**config.mk**
```make
export PLATFORM = ihp-sg13g2
export DESIGN_NAME = reg_writeback
export DESIGN_NICKNAME = d
export VERILOG_FILES = /design/src/rtl/reg_writeback.sv
export SDC_FILE = /design/constraint.sdc
export NUM_CORES = 1
export LEC_CHECK = 0
export ABC_AREA = 1
export BUFFER_PORTS_ARGS = -buffer_cell sg13g2_buf_2
export CAP_MARGIN = 10
export CORE_ASPECT_RATIO = 1.25
export CORE_MARGIN = 20
export CORE_UTILIZATION = 45
export DETAILED_ROUTE_END_ITERATION = 7
export PLACE_DENSITY = 0.83
export SYNTH_ARGS = -nofsm -noshare
export SYNTH_HDL_FRONTEND = slang
export SYNTH_SLANG_ARGS = --single-unit
```
**constraint.sdc**
```tcl
create_clock -name clk -period 0.88 [get_ports clk]
set_clock_uncertainty 0.2 [all_clocks]
set_input_delay 0.132 -clock clk [delete_from_list [all_inputs] [get_ports clk]]
set_output_delay 0.132 -clock clk [all_outputs]
set_load 0.02 [all_outputs]
```
**src/rtl/reg_writeback.sv**
```systemverilog
// reg_writeback: write-back stage. Latches MEM/WB results, selects ALU vs
// memory data, drives the register file write port and WB-to-ID forwarding.
// Optional feature macro: WB_RETIRE_COUNT_EN (adds outWbRetired counter).
module reg_writeback #(
  parameter int DATA_W   = 32,
  parameter int ADDR_W   = 5,
  parameter int NUM_REGS = 16
) (
  input  logic              clk,
  input  logic              reset,
  input  logic              inWbValid,
  input  logic              inWbRegWrite,
  input  logic              inWbMemtoReg,
  input  logic [ADDR_W-1:0] inWbWriteReg,
  input  logic [DATA_W-1:0] inWbAluResult,
  input  logic [DATA_W-1:0] inWbMemData,
  input  logic              inWbStall,
  input  logic              inWbFlush,
  input  logic [ADDR_W-1:0] inFwdRsReg,
  input  logic [ADDR_W-1:0] inFwdRtReg,
  output logic              RegWrite,
  output logic [ADDR_W-1:0] outWbWriteReg,
  output logic [DATA_W-1:0] outWbWriteData,
  output logic              outWbValid,
  output logic              outFwdRsHit,
  output logic              outFwdRtHit,
  output logic [DATA_W-1:0] outFwdData,
  output logic              outWbRangeErr
`ifdef WB_RETIRE_COUNT_EN
  ,
  output logic [31:0]       outWbRetired
`endif
);

  // One extra bit so NUM_REGS == 2**ADDR_W is still representable.
  localparam logic [ADDR_W:0] REG_LIM = NUM_REGS[ADDR_W:0];

  logic              wb_valid;
  logic              wb_rw;
  logic [ADDR_W-1:0] wb_reg;
  logic [DATA_W-1:0] wb_data;
  logic              range_err;
  logic              in_range;
  logic              wr_en;

  // Stage register: reset > flush > stall > load; data is muxed before capture.
  always_ff @(posedge clk) begin
    if (reset) begin
      wb_valid <= 1'b0;
      wb_rw    <= 1'b0;
      wb_reg   <= '0;
      wb_data  <= '0;
    end else if (inWbFlush) begin
      wb_valid <= 1'b0;
      wb_rw    <= 1'b0;
    end else if (!inWbStall) begin
      wb_valid <= inWbValid;
      wb_rw    <= inWbRegWrite;
      wb_reg   <= inWbWriteReg;
      wb_data  <= inWbMemtoReg ? inWbMemData : inWbAluResult;
    end
  end

  // Sticky error once a qualified write to a nonexistent register is dropped.
  always_ff @(posedge clk) begin
    if (reset)
      range_err <= 1'b0;
    else if (wb_valid && wb_rw && !in_range)
      range_err <= 1'b1;
  end

`ifdef WB_RETIRE_COUNT_EN
  logic [31:0] retired;

  // Count retiring cycles; a stalled instruction is counted only when it leaves.
  always_ff @(posedge clk) begin
    if (reset)
      retired <= '0;
    else if (wb_valid && !inWbStall && !inWbFlush)
      retired <= retired + 32'd1;
  end

  assign outWbRetired = retired;
`endif

  // Write qualification and forwarding compare, combinational from the stage.
  always_comb begin
    in_range    = ({1'b0, wb_reg} < REG_LIM);
    wr_en       = wb_valid & wb_rw & (wb_reg != '0) & in_range;
    outFwdRsHit = wr_en & (inFwdRsReg == wb_reg);
    outFwdRtHit = wr_en & (inFwdRtReg == wb_reg);
  end

  assign RegWrite       = wr_en;
  assign outWbWriteReg  = wb_reg;
  assign outWbWriteData = wb_data;
  assign outWbValid     = wb_valid;
  assign outFwdData     = wb_data;
  assign outWbRangeErr  = range_err;

endmodule

```
==> impl_metrics.csv, run 1 <==
group,metric,value,unit
place,gp_congestion,0.5988,
synthesis,yosys_most_used_dff,"dfrbpq_1",
place,placed_cell_area,5997,um^2
floorplan,chipHeight,145.9,um
clock_network,root_buffer,"buf_4",
place,port_buffers,159,
clock_network,htreeDepth,3,
place,dp_hpwl,10110,um
outcome,flow.stopped_at,"global routing (5_1_grt)",
floorplan,die_w,124.8,um
synthesis,ys_warn_count,1,
outcome,status,"stopped before the end",
sta,crit_endpoint,"outFwdRsHit",
floorplan,rows,27,
floorplan,start_util,0.4686,
synthesis,netlist_instances,285,
outcome,first-error,"[ERROR DPL-0038] Utilization greater than 100%, impossible to legalize",
synthesis,synth-seq-cells,40,
synthesis,syn_area_per_cell,14.18,um^2
synthesis,synth.top_cells.by_count,"a21oi_1, nand2_1, dfrbpq_1",
clock_network,cts.sinks,40,
synthesis,synth_top_area_cell,"dfrbpq_1",
clock_network,cts-buffers-inserted,9,
synthesis,yosysMostFrequentCell,"a21oi_1",
synthesis,ys_types,18,
synthesis,yosys-top-cells-area,"dfrbpq_1, a21oi_1, o21ai_1, nand2_1, buf_1",
floorplan,io-pin-count,160,
synthesis,synth_top_area_frac,0.4850,
global_routing,grt_max_degree,9,
synthesis,synth_area,4041,um^2
synthesis,ys_seq_area_frac,0.4850,
clock_network,cts_buffer_depth,2,
sta,endpoint_type,"primary output",
[logic make-up after synthesis]
group                  synth area share
XOR/XNOR                        0.01437
AO/OA/AOI/OAI                    0.2492
flip-flops                       0.4850
buffers and inverters            0.1320
AND/OR/NAND/NOR                  0.1176
other                          0.001796
[metrics by stage]
step                utilization  setup TNS, ps  cells  setup slack [ps]
CTS                      0.9874          -1631    585            -329.7
floorplan                     -         -15.23    324            -11.05
global placement         0.6955          -3292    484            -126.2
detailed placement       0.6955          -3781    484            -178.8
[timing repair]
| action | 4_1_cts |
|---|---|
| hold endpoints to repair | 40 |
| endpoints found under the setup margin | 71 |
| hold buffers | 73 |
| setup buffers | 13 |
| pin swaps | 8 |
| gates resized for setup | 103 |
==> inputs of run 2 (changes only) <==
--- a/config.mk
+++ b/config.mk
@@ -8,11 +8,10 @@
 export ABC_AREA = 1
 export BUFFER_PORTS_ARGS = -buffer_cell sg13g2_buf_2
 export CAP_MARGIN = 10
-export CORE_ASPECT_RATIO = 1.25
 export CORE_MARGIN = 20
-export CORE_UTILIZATION = 45
+export CORE_UTILIZATION = 40
 export DETAILED_ROUTE_END_ITERATION = 7
-export PLACE_DENSITY = 0.83
+export PLACE_DENSITY_LB_ADDON = 0.15
 export SYNTH_ARGS = -nofsm -noshare
 export SYNTH_HDL_FRONTEND = slang
 export SYNTH_SLANG_ARGS = --single-unit
==> impl_metrics.csv, run 2 <==
group,metric,value,unit
outcome,status,"complete, but fails checks",
outcome,violations,"setup timing",
synthesis,synth-seq-cells,40,
synthesis,ys_warn_count,1,
power,seqPwrFrac,0.545,
global_routing,grt_use_total,0.1107,
clock_network,cts_buffer_depth,2,
finish,antenna_cells,0,
drt,wl_per_cell,32.03,um
synthesis,ys_types,18,
power,switching_power,0.001112,W
clock_network,cts-buffers-inserted,9,
drt,drc_errors,0,
worst_setup_path,crit_chain,"inv_2, nand2_2, nand2b_1, nor2_1, nand2_1, nor2_2, buf_8",
global_routing,grt_max_degree,9,
sta,fin_ws,-380.0,ps
drt,drt_first_iter_violations,392,
worst_setup_path,worst-path-max-fanout,5,
floorplan,core,9480,um^2
worst_setup_path,crit_buf_inv,2,
drt,routed_via_density,5.703,
worst_setup_path,worstSetupPathType,"reg2out",
power,leakagePower,183.4,nW
sta,hold_viol,0,
sta,final_max_slew_viol_count,0,
drt,wl_metal3,6640,um
global_routing,grt_pass1_vias,3020,
floorplan,start_util,0.4262,
floorplan,tap_cells,0,
synthesis,synth_top_area_frac,0.4850,
synthesis,netlist_instances,285,
synthesis,synth_area,4041,um^2
finish,drive_gt1_frac,0.4324,
drt,metal2Wirelength,10640,um
sta,setup_violations,20,
finish,finalNetCount,673,
clock_network,insertion_delay,220,ps
clock_network,root_buffer,"buf_4",
place,gp_congestion,0.5838,
global_routing,antenna_found_initial,0,
synthesis,synth_top_area_cell,"dfrbpq_1",
worst_setup_path,cp_top_family,"simple AND/OR/NAND/NOR gates",
worst_setup_path,worstPathArrival,930,ps
sta,rsz0062_at_grt,"yes",
power,internal-power,0.003895,W
synthesis,yosys-top-cells-area,"dfrbpq_1, a21oi_1, o21ai_1, nand2_1, buf_1",
finish,stdcell_count,592,
place,post-place-ws,-158.0,ps
drt,antenna_left,0,
clock_network,path_clk_slew,50,ps
job,max_cap_viol_count,0,
place,placed_cells_incl_taps,481,
drt,wirelength,18960,um
floorplan,die_area,19740,um^2
sta,layout_worst_path_cycle_share,1.432,
finish,largest_register_ffs,32,
worst_hold_path,hold_class,"in2reg",
synthesis,syn_area_per_cell,14.18,um^2
worst_setup_path,cp-end-kind,"primary output",
synthesis,synth.top_cells.by_count,"a21oi_1, nand2_1, dfrbpq_1",
sta,fin_crit,1260,ps
clock_network,cts_tree,"built",
power,irDropWorstVdd,0.006856,V
sta,drv_fanout,0,
sta,slew_headroom,0.9351,
finish,final_cell_mix,"buf_2, buf_8, a21oi_1, dlygate4sd3_1, buf_1",
place,dp_hpwl,10120,um
sta,fmax,793.7,MHz
floorplan,rows,25,
clock_network,htreeDepth,3,
drt,wl_metal4,1675,um
power,p_clk_frac,0.188,
global_routing,grt_pass1_wl,23400,um
floorplan,die_w,140.5,um
synthesis,yosys_most_used_dff,"dfrbpq_1",
power,p_comb_frac,0.267,
synthesis,ys_seq_area_frac,0.4850,
worst_setup_path,cp.required,550,ps
floorplan,chipHeight,140.5,um
synthesis,yosysMostFrequentCell,"a21oi_1",
place,port_buffers,159,
global_routing,grt.overflow.total,0,
worst_setup_path,startpoint_type,"register",
worst_setup_path,crit_path_top_delay_cell,"dfrbpq_2",
finish,syn_to_final_growth,114.8,%
floorplan,io-pin-count,160,
worst_setup_path,slowest_delay,220,ps
drt,num_vias,3376,
drt,drt_first_pass_iters,4,
finish,layout_commonest_cell,"buf_2",
power,swShare,0.2220,
sta,worstMarginPinSlew,162.8,ps
clock_network,cts.sinks,40,
power,power_density,576.9,nW/um^2
power,finalPower,0.005008,W
==> run 2: cell counts after synthesis <==
No cell type changed its count.
==> run 2: final timing paths <==
kind | startpoint | endpoint | slack, ps | depth (start not counted)
worst max register to register | outWbValid$_SDFFE_PP0N_ | outWbRangeErr$_SDFFE_PP0P_ | -10 | 4
worst max-delay path | outWbWriteReg[1]$_SDFFE_PP0P_ | outFwdRsHit | -380 | 7
worst min-delay path | inWbFlush | outWbValid$_SDFFE_PP0N_ | 0.8 | 5
worst min register to register | outWbRangeErr$_SDFFE_PP0P_ | outWbRangeErr$_SDFFE_PP0P_ | 140 | 2
==> run 2: area by class of cell <==
| cell class | instances | area, um^2 |
|---|---|---|
| sequential | 40 | 2032 |
| timing repair buffer | 301 | 4485 |
| tie | 40 | 290.3 |
| multi-input combinational | 178 | 1584 |
| inverter | 17 | 107.1 |
| fill | 234 | 800.2 |
| clock buffer | 16 | 181.4 |
==> run 2: power by group through the flow <==
stage                     sequential (W)  clock (W)  combinational (W)
after floorplan                  0.00273          0           0.000311
after global placement           0.00267          0           0.000723
after detailed placement         0.00268          0           0.000734
after CTS                        0.00270   0.000924            0.00115
after global routing             0.00273    0.00103            0.00140
final                            0.00273   0.000944            0.00134
==> run 2: worst min-delay path: stages <==
cell and delay [ps]:
buf_2 70, buf_1 80, nor2_2 40, o21ai_1 40
a21oi_1 30
==> run 2: what timing repair did <==
item,CTS,global route
hold buffers,72,1
resized for setup,92,46
setup endpoints to repair,65,79
pin swaps,6,8
setup buffers,7,21
hold endpoints to repair,40,8
==> run 2: layer usage <==
layer,vias up,global-route usage,share of wire
Metal1,1517,-,-
Metal2,1638,0.3267,0.56
Metal3,221,0.1358,0.35
Metal4,0,0.006438,0.088
Metal5,-,0,0
==> run 2: kinds of logic after synthesis <==
group / Yosys count / synth area share
other: 1 / 0.001796
AOI/OAI and AO/OA: 111 / 0.2492
and+or+nand+nor: 63 / 0.1176
buffers and inverters: 66 / 0.1320
xor gates and xnor gates: 4 / 0.01437
DFF: 40 / 0.4850
==> run 2: through the flow <==
step           instance area, um^2  hold WS [ps]  utilization  TNS, ps
2_1_floorplan                 4355        -15.28            -   -15.23
3_3_place_gp                  5902         83.61       0.6226    -4239
3_5_place_dp                  5902         88.48       0.6226    -4702
4_1_cts                       8228        -28.08       0.8679    -1608
5_1_grt                       8680         1.772       0.9156    -3768
6_report                      8680        0.8032       0.9156    -1473
Note: power is estimated with default switching activity, not from simulation.
==> inputs of run 3 (changes only) <==
--- a/config.mk
+++ b/config.mk
@@ -7,8 +7,7 @@
 export LEC_CHECK = 0
 export ABC_AREA = 1
 export BUFFER_PORTS_ARGS = -buffer_cell sg13g2_buf_2
-export CAP_MARGIN = 10
-export CORE_MARGIN = 20
+export CORE_MARGIN = 35
 export CORE_UTILIZATION = 40
 export DETAILED_ROUTE_END_ITERATION = 7
 export PLACE_DENSITY_LB_ADDON = 0.15
==> impl_metrics.csv, run 3 (same netlist as run 2, synthesis figures left out) <==
group,metric,value,unit
clock_network,cts_tree,"built",
sta,final_max_slew_viol_count,0,
worst_setup_path,rrSetupSlack,-50,ps
finish,fin_area,8680,um^2
global_routing,antenna_found_initial,0,
drt,drt_first_pass_iters,4,
drt,wl_metal4,1531,um
clock_network,insertion_delay,220,ps
clock_network,cts_buffer_depth,2,
sta,fin_crit,1250,ps
sta,layout_worst_path_cycle_share,1.421,
sta,hold_viol,1,
worst_setup_path,worstSetupPathType,"reg2out",
clock_network,cts-buffers-inserted,9,
place,placed_cell_area,5911,um^2
worst_setup_path,worst-path-max-fanout,5,
worst_setup_path,worstPathArrival,920,ps
finish,final_cell_mix,"buf_2, buf_8, dlygate4sd3_1",
finish,finalNetCount,678,
floorplan,chipHeight,170.5,um
global_routing,grt_pass1_wl,26220,um
worst_hold_path,hold_class,"in2reg",
drt,wirelength,20380,um
global_routing,grt_pass1_vias,3145,
sta,drv_fanout,0,
global_routing,grt_use_total,0.08538,
clock_network,root_buffer,"buf_4",
drt,drc_errors,0,
place,dp_hpwl,12610,um
place,post-place-ws,-164.5,ps
drt,wl_per_cell,34.14,um
place,placed_cells_incl_taps,482,
worst_setup_path,setup.worst_path.end,"outFwdRsHit",
worst_setup_path,cp-end-kind,"primary output",
worst_setup_path,r2r_cells,5,
floorplan,tap_cells,0,
floorplan,rows,25,
floorplan,die_w,170.5,um
clock_network,htreeDepth,3,
worst_setup_path,rr_endpoint,"outWbRangeErr$_SDFFE_PP0P_",
sta,fin_ws,-370.5,ps
clock_network,cts.sinks,40,
power,irDropWorstVdd,0.009226,V
drt,wl_metal3,7506,um
worst_setup_path,startpoint_type,"register",
finish,drive_gt1_frac,0.4338,
outcome,violations,"hold timing, setup timing",
sta,setup_violations,16,
global_routing,grt.overflow.total,0,
clock_network,path_clk_slew,40,ps
global_routing,grt_max_degree,9,
finish,syn_to_final_growth,114.8,%
finish,largest_register_ffs,32,
finish,nFillCells,247,
floorplan,io-pin-count,160,
worst_setup_path,crit_start,"outWbWriteReg[1]$_SDFFE_PP0P_",
sta,rsz0062_at_grt,"yes",
floorplan,start_util,0.4262,
floorplan,die_area,29070,um^2
power,leakagePower,179.8,nW
place,port_buffers,159,
finish,layout_commonest_cell,"buf_2",
drt,num_vias,3367,
finish,stdcell_count,597,
sta,holdWs,-0.6543,ps
worst_setup_path,regToRegStartpoint,"outWbWriteReg[4]$_SDFFE_PP0P_",
sta,fmax,799.7,MHz
drt,drt_first_iter_violations,295,
job,max_cap_viol_count,0,
drt,antenna_left,0,
worst_setup_path,cp.required,550,ps
finish,antenna_cells,0,
drt,metal2Wirelength,11350,um
floorplan,core,9480,um^2
sta,slew_headroom,0.9494,
drt,routed_via_density,5.640,
outcome,status,"complete, but fails checks",
place,gp_congestion,0.5902,
power,power_density,575.1,nW/um^2
sta,worstMarginPinSlew,127.0,ps
## run 3: how the worst min path moves through the flow
stage | startpoint | end | cells past startpoint
floorplan | reset | outWbRangeErr$_SDFFE_PP0P_ | 1
global placement | outWbRangeErr$_SDFFE_PP0P_ | outWbRangeErr$_SDFFE_PP0P_ | 2
detailed placement | outWbRangeErr$_SDFFE_PP0P_ | outWbRangeErr$_SDFFE_PP0P_ | 2
CTS | inWbFlush | wb_rw$_SDFFE_PP0N_ | 5
global route | inWbMemtoReg | outFwdData[3]$_SDFFE_PP0P_ | 4
finish | inWbStall | outWbValid$_SDFFE_PP0N_ | 4
## run 3: cell type report
type / count / area (um^2) / share of cell area
Multi-Input combinational cell: 178 / 1604 / 0.1848
Timing Repair Buffer: 306 / 4473 / 0.5153
Inverter: 17 / 103.4 / 0.01191
Clock buffer: 16 / 181.4 / 0.02090
Tie cell: 40 / 290.3 / 0.03344
Sequential cell: 40 / 2029 / 0.2337
## run 3: per-stage QoR
stage / total power (W) / util / setup TNS [ps] / hold WS, ps
after detailed placement: 0.003431 / 0.6235 / -4510 / 83.29
after floorplan: 0.003036 / - / -15.23 / -15.28
after CTS: 0.004865 / 0.8884 / -1510 / -13.49
after global placement: 0.003417 / 0.6235 / -4140 / 80.48
after global routing: 0.005137 / 0.9156 / -3556 / 13.94
final: 0.004992 / 0.9156 / -1564 / -0.6543
## run 3: per-layer routing
metal / share of wire / global-route usage
Metal4: 0.075 / 0.005188
Metal2: 0.56 / 0.2368
Metal5: 0 / 0
Metal3: 0.37 / 0.1135
## run 3: report_power, final
part           switching, W  internal [W]  total, W
clock network      0.000466      0.000465  0.000931
logic              0.000534      0.000806   0.00134
registers          0.000102       0.00262   0.00272
## run 3: timing repair
action,in CTS,in global routing
endpoints found under the setup margin,71,82
pin swaps,3,8
hold buffers,73,2
gates resized for setup,109,22
setup buffers,5,22
hold endpoints to repair,40,3
## run 3: critical path, cell delays in order, from the launching register on
cell and delay (ps):
dfrbpq_2 220, inv_2 50, nand2_2 30, nand2b_1 60, nor2_2 70, nand2_2 80, nor2_2 80, buf_8 90
==> inputs of run 4 (changes only) <==
--- a/config.mk
+++ b/config.mk
@@ -6,11 +6,12 @@
 export NUM_CORES = 1
 export LEC_CHECK = 0
 export ABC_AREA = 1
-export BUFFER_PORTS_ARGS = -buffer_cell sg13g2_buf_2
 export CORE_MARGIN = 35
 export CORE_UTILIZATION = 40
 export DETAILED_ROUTE_END_ITERATION = 7
+export DONT_BUFFER_PORTS = 1
 export PLACE_DENSITY_LB_ADDON = 0.15
+export SKIP_CTS_REPAIR_TIMING = 1
 export SYNTH_ARGS = -nofsm -noshare
 export SYNTH_HDL_FRONTEND = slang
 export SYNTH_SLANG_ARGS = --single-unit
==> impl_metrics.csv, run 4 (same netlist as run 2, synthesis figures left out) <==
group,metric,value,unit
power,internal-power,0.003539,W
sta,drv_fanout,0,
place,gp_congestion,0.5780,
sta,fin_crit,1155,ps
worst_hold_path,hold_class,"in2reg",
sta,fmax,865.6,MHz
floorplan,core,9480,um^2
finish,largest_register_ffs,32,
floorplan,io-pin-count,160,
global_routing,use_metal2,0.1292,
clock_network,insertion_delay,220,ps
global_routing,antenna_found_initial,0,
worst_setup_path,crit_buf_inv,0,
finish,multi_input_area,1584,um^2
finish,drive_gt1_frac,0.2824,
drt,routed_via_density,5.329,
worst_setup_path,rrSetupSlack,100,ps
finish,antenna_cells,0,
worst_setup_path,cp_top_family,"simple AND/OR/NAND/NOR gates",
worst_setup_path,regToRegStartpoint,"outWbValid$_SDFFE_PP0N_",
place,dp_hpwl,10030,um
sta,setup_tns,-5265,ps
floorplan,rows,25,
power,switching_power,0.0008743,W
finish,fin_area,6457,um^2
sta,layout_worst_path_cycle_share,1.313,
global_routing,use_metal3,0.09058,
global_routing,busiest_layer,"Metal2",
finish,finalNetCount,514,
finish,syn_to_final_growth,59.81,%
power,irDropWorstVdd,0.005650,V
job,max_cap_viol_count,0,
clock_network,cts_tree,"built",
power,p_clk_frac,0.198,
clock_network,root_buffer,"buf_4",
sta,holdWs,-183.4,ps
power,power_density,683.4,nW/um^2
floorplan,tap_cells,0,
drt,antenna_left,0,
global_routing,grt_pass1_wl,16390,um
sta,setup_violations,42,
global_routing,grt.overflow.total,0,
finish,regArea,2027,um^2
finish,layout_commonest_cell,"a21oi_1",
worst_setup_path,cp-end-kind,"primary output",
global_routing,grt_pass1_vias,2067,
finish,fin_util,0.6811,
sta,slew_headroom,0.9494,
worst_setup_path,worstPathArrival,820,ps
place,placed_cell_area,4598,um^2
worst_setup_path,startpoint_type,"register",
finish,stdcell_count,432,
sta,hold_viol,34,
clock_network,cts.sinks,40,
power,seqPwrFrac,0.608,
clock_network,cts-buffers-inserted,9,
finish,nFillCells,467,
drt,drt_first_iter_violations,156,
sta,worstMarginPinSlew,126.9,ps
clock_network,htreeDepth,3,
clock_network,path_clk_slew,40,ps
drt,wl_per_cell,31.67,um
global_routing,grt_use_total,0.05403,
power,swShare,0.1981,
worst_setup_path,worst-path-max-fanout,6,
place,port_buffers,0,
sta,rsz0062_at_grt,"yes",
place,placed_cells_incl_taps,348,
worst_setup_path,cp.required,550,ps
worst_setup_path,slowest_delay,220,ps
power,leakagePower,251.4,nW
sta,final_max_slew_viol_count,0,
global_routing,grt_max_degree,34,
outcome,violations,"hold timing, setup timing",
finish,final_cell_mix,"a21oi_1, dlygate4sd3_1, buf_8",
drt,drc_errors,0,
drt,wirelength,13680,um
floorplan,start_util,0.4262,
floorplan,die_w,170.5,um
worst_setup_path,crit_start,"outWbWriteReg[3]$_SDFFE_PP0P_",
power,p_comb_frac,0.193,
worst_setup_path,worstSetupPathType,"reg2out",
floorplan,chipHeight,170.5,um
clock_network,cts_buffer_depth,2,
drt,drt_first_pass_iters,7,
sta,fin_ws,-275.3,ps
worst_hold_path,holdCritStartpoint,"inWbMemtoReg",
floorplan,die_area,29070,um^2
worst_setup_path,crit_chain,"nand2b_1, nor2b_1, nand2_1, nor2_2",
drt,num_vias,2302,
worst_setup_path,crit_path_top_delay_cell,"dfrbpq_2",
global_routing,use_metal4,0.0001526,
outcome,status,"complete, but fails checks",
run 4: cell types whose count changed in the layout (fill, tap and decap cells not counted), moves of 3 or more:
cell | previous run | this run
buf_8 | 84 | 44
a21oi_1 | 69 | 72
dlygate4sd3_1 | 73 | 53
buf_2 | 100 | 9
a21oi_2 | 3 | 0
buf_1 | 51 | 38
run 4: cell type report:
type,instances,share of cell area
multi-input combinational,178,0.2453
inverter,17,0.01658
clock buffer,15,0.02697
tie,40,0.04496
sequential,40,0.3139
timing repair buffer,142,0.3523
run 4: layer usage:
metal | wire length [um] | part of all wire
Metal2 | 7542 | 0.55
Metal4 | 295 | 0.022
Metal5 | 0 | 0
Metal3 | 5843 | 0.43
run 4: per-stage QoR:
step           power [W]  setup WS (ps)
6_report        0.004413         -275.3
3_3_place_gp    0.003157         -55.03
5_1_grt         0.004584         -350.3
2_1_floorplan   0.003036         -11.05
4_1_cts         0.004050         -286.7
3_5_place_dp    0.003161         -69.66
run 4: final timing paths:
kind                                 end  depth (start not counted)
max                          outFwdRsHit                          4
min          outFwdData[12]$_SDFFE_PP0P_                          2
max reg2reg   outWbRangeErr$_SDFFE_PP0P_                          3
min reg2reg   outFwdData[1]$_SDFFE_PP0P_                          2
run 4: power by group through the flow:
stage               clock [W]  combinational [W]  sequential (W)
global route         0.000978           0.000918         0.00269
finish               0.000876           0.000853         0.00268
floorplan                   0           0.000311         0.00273
CTS                  0.000917           0.000504         0.00263
detailed placement          0           0.000502         0.00266
global placement            0           0.000498         0.00266
run 4: worst reg2reg max path, stage by stage, from the launching register on:
cell	delay, ps
dfrbpq_2	190
buf_4	110
nand3_1	80
a21oi_1	70
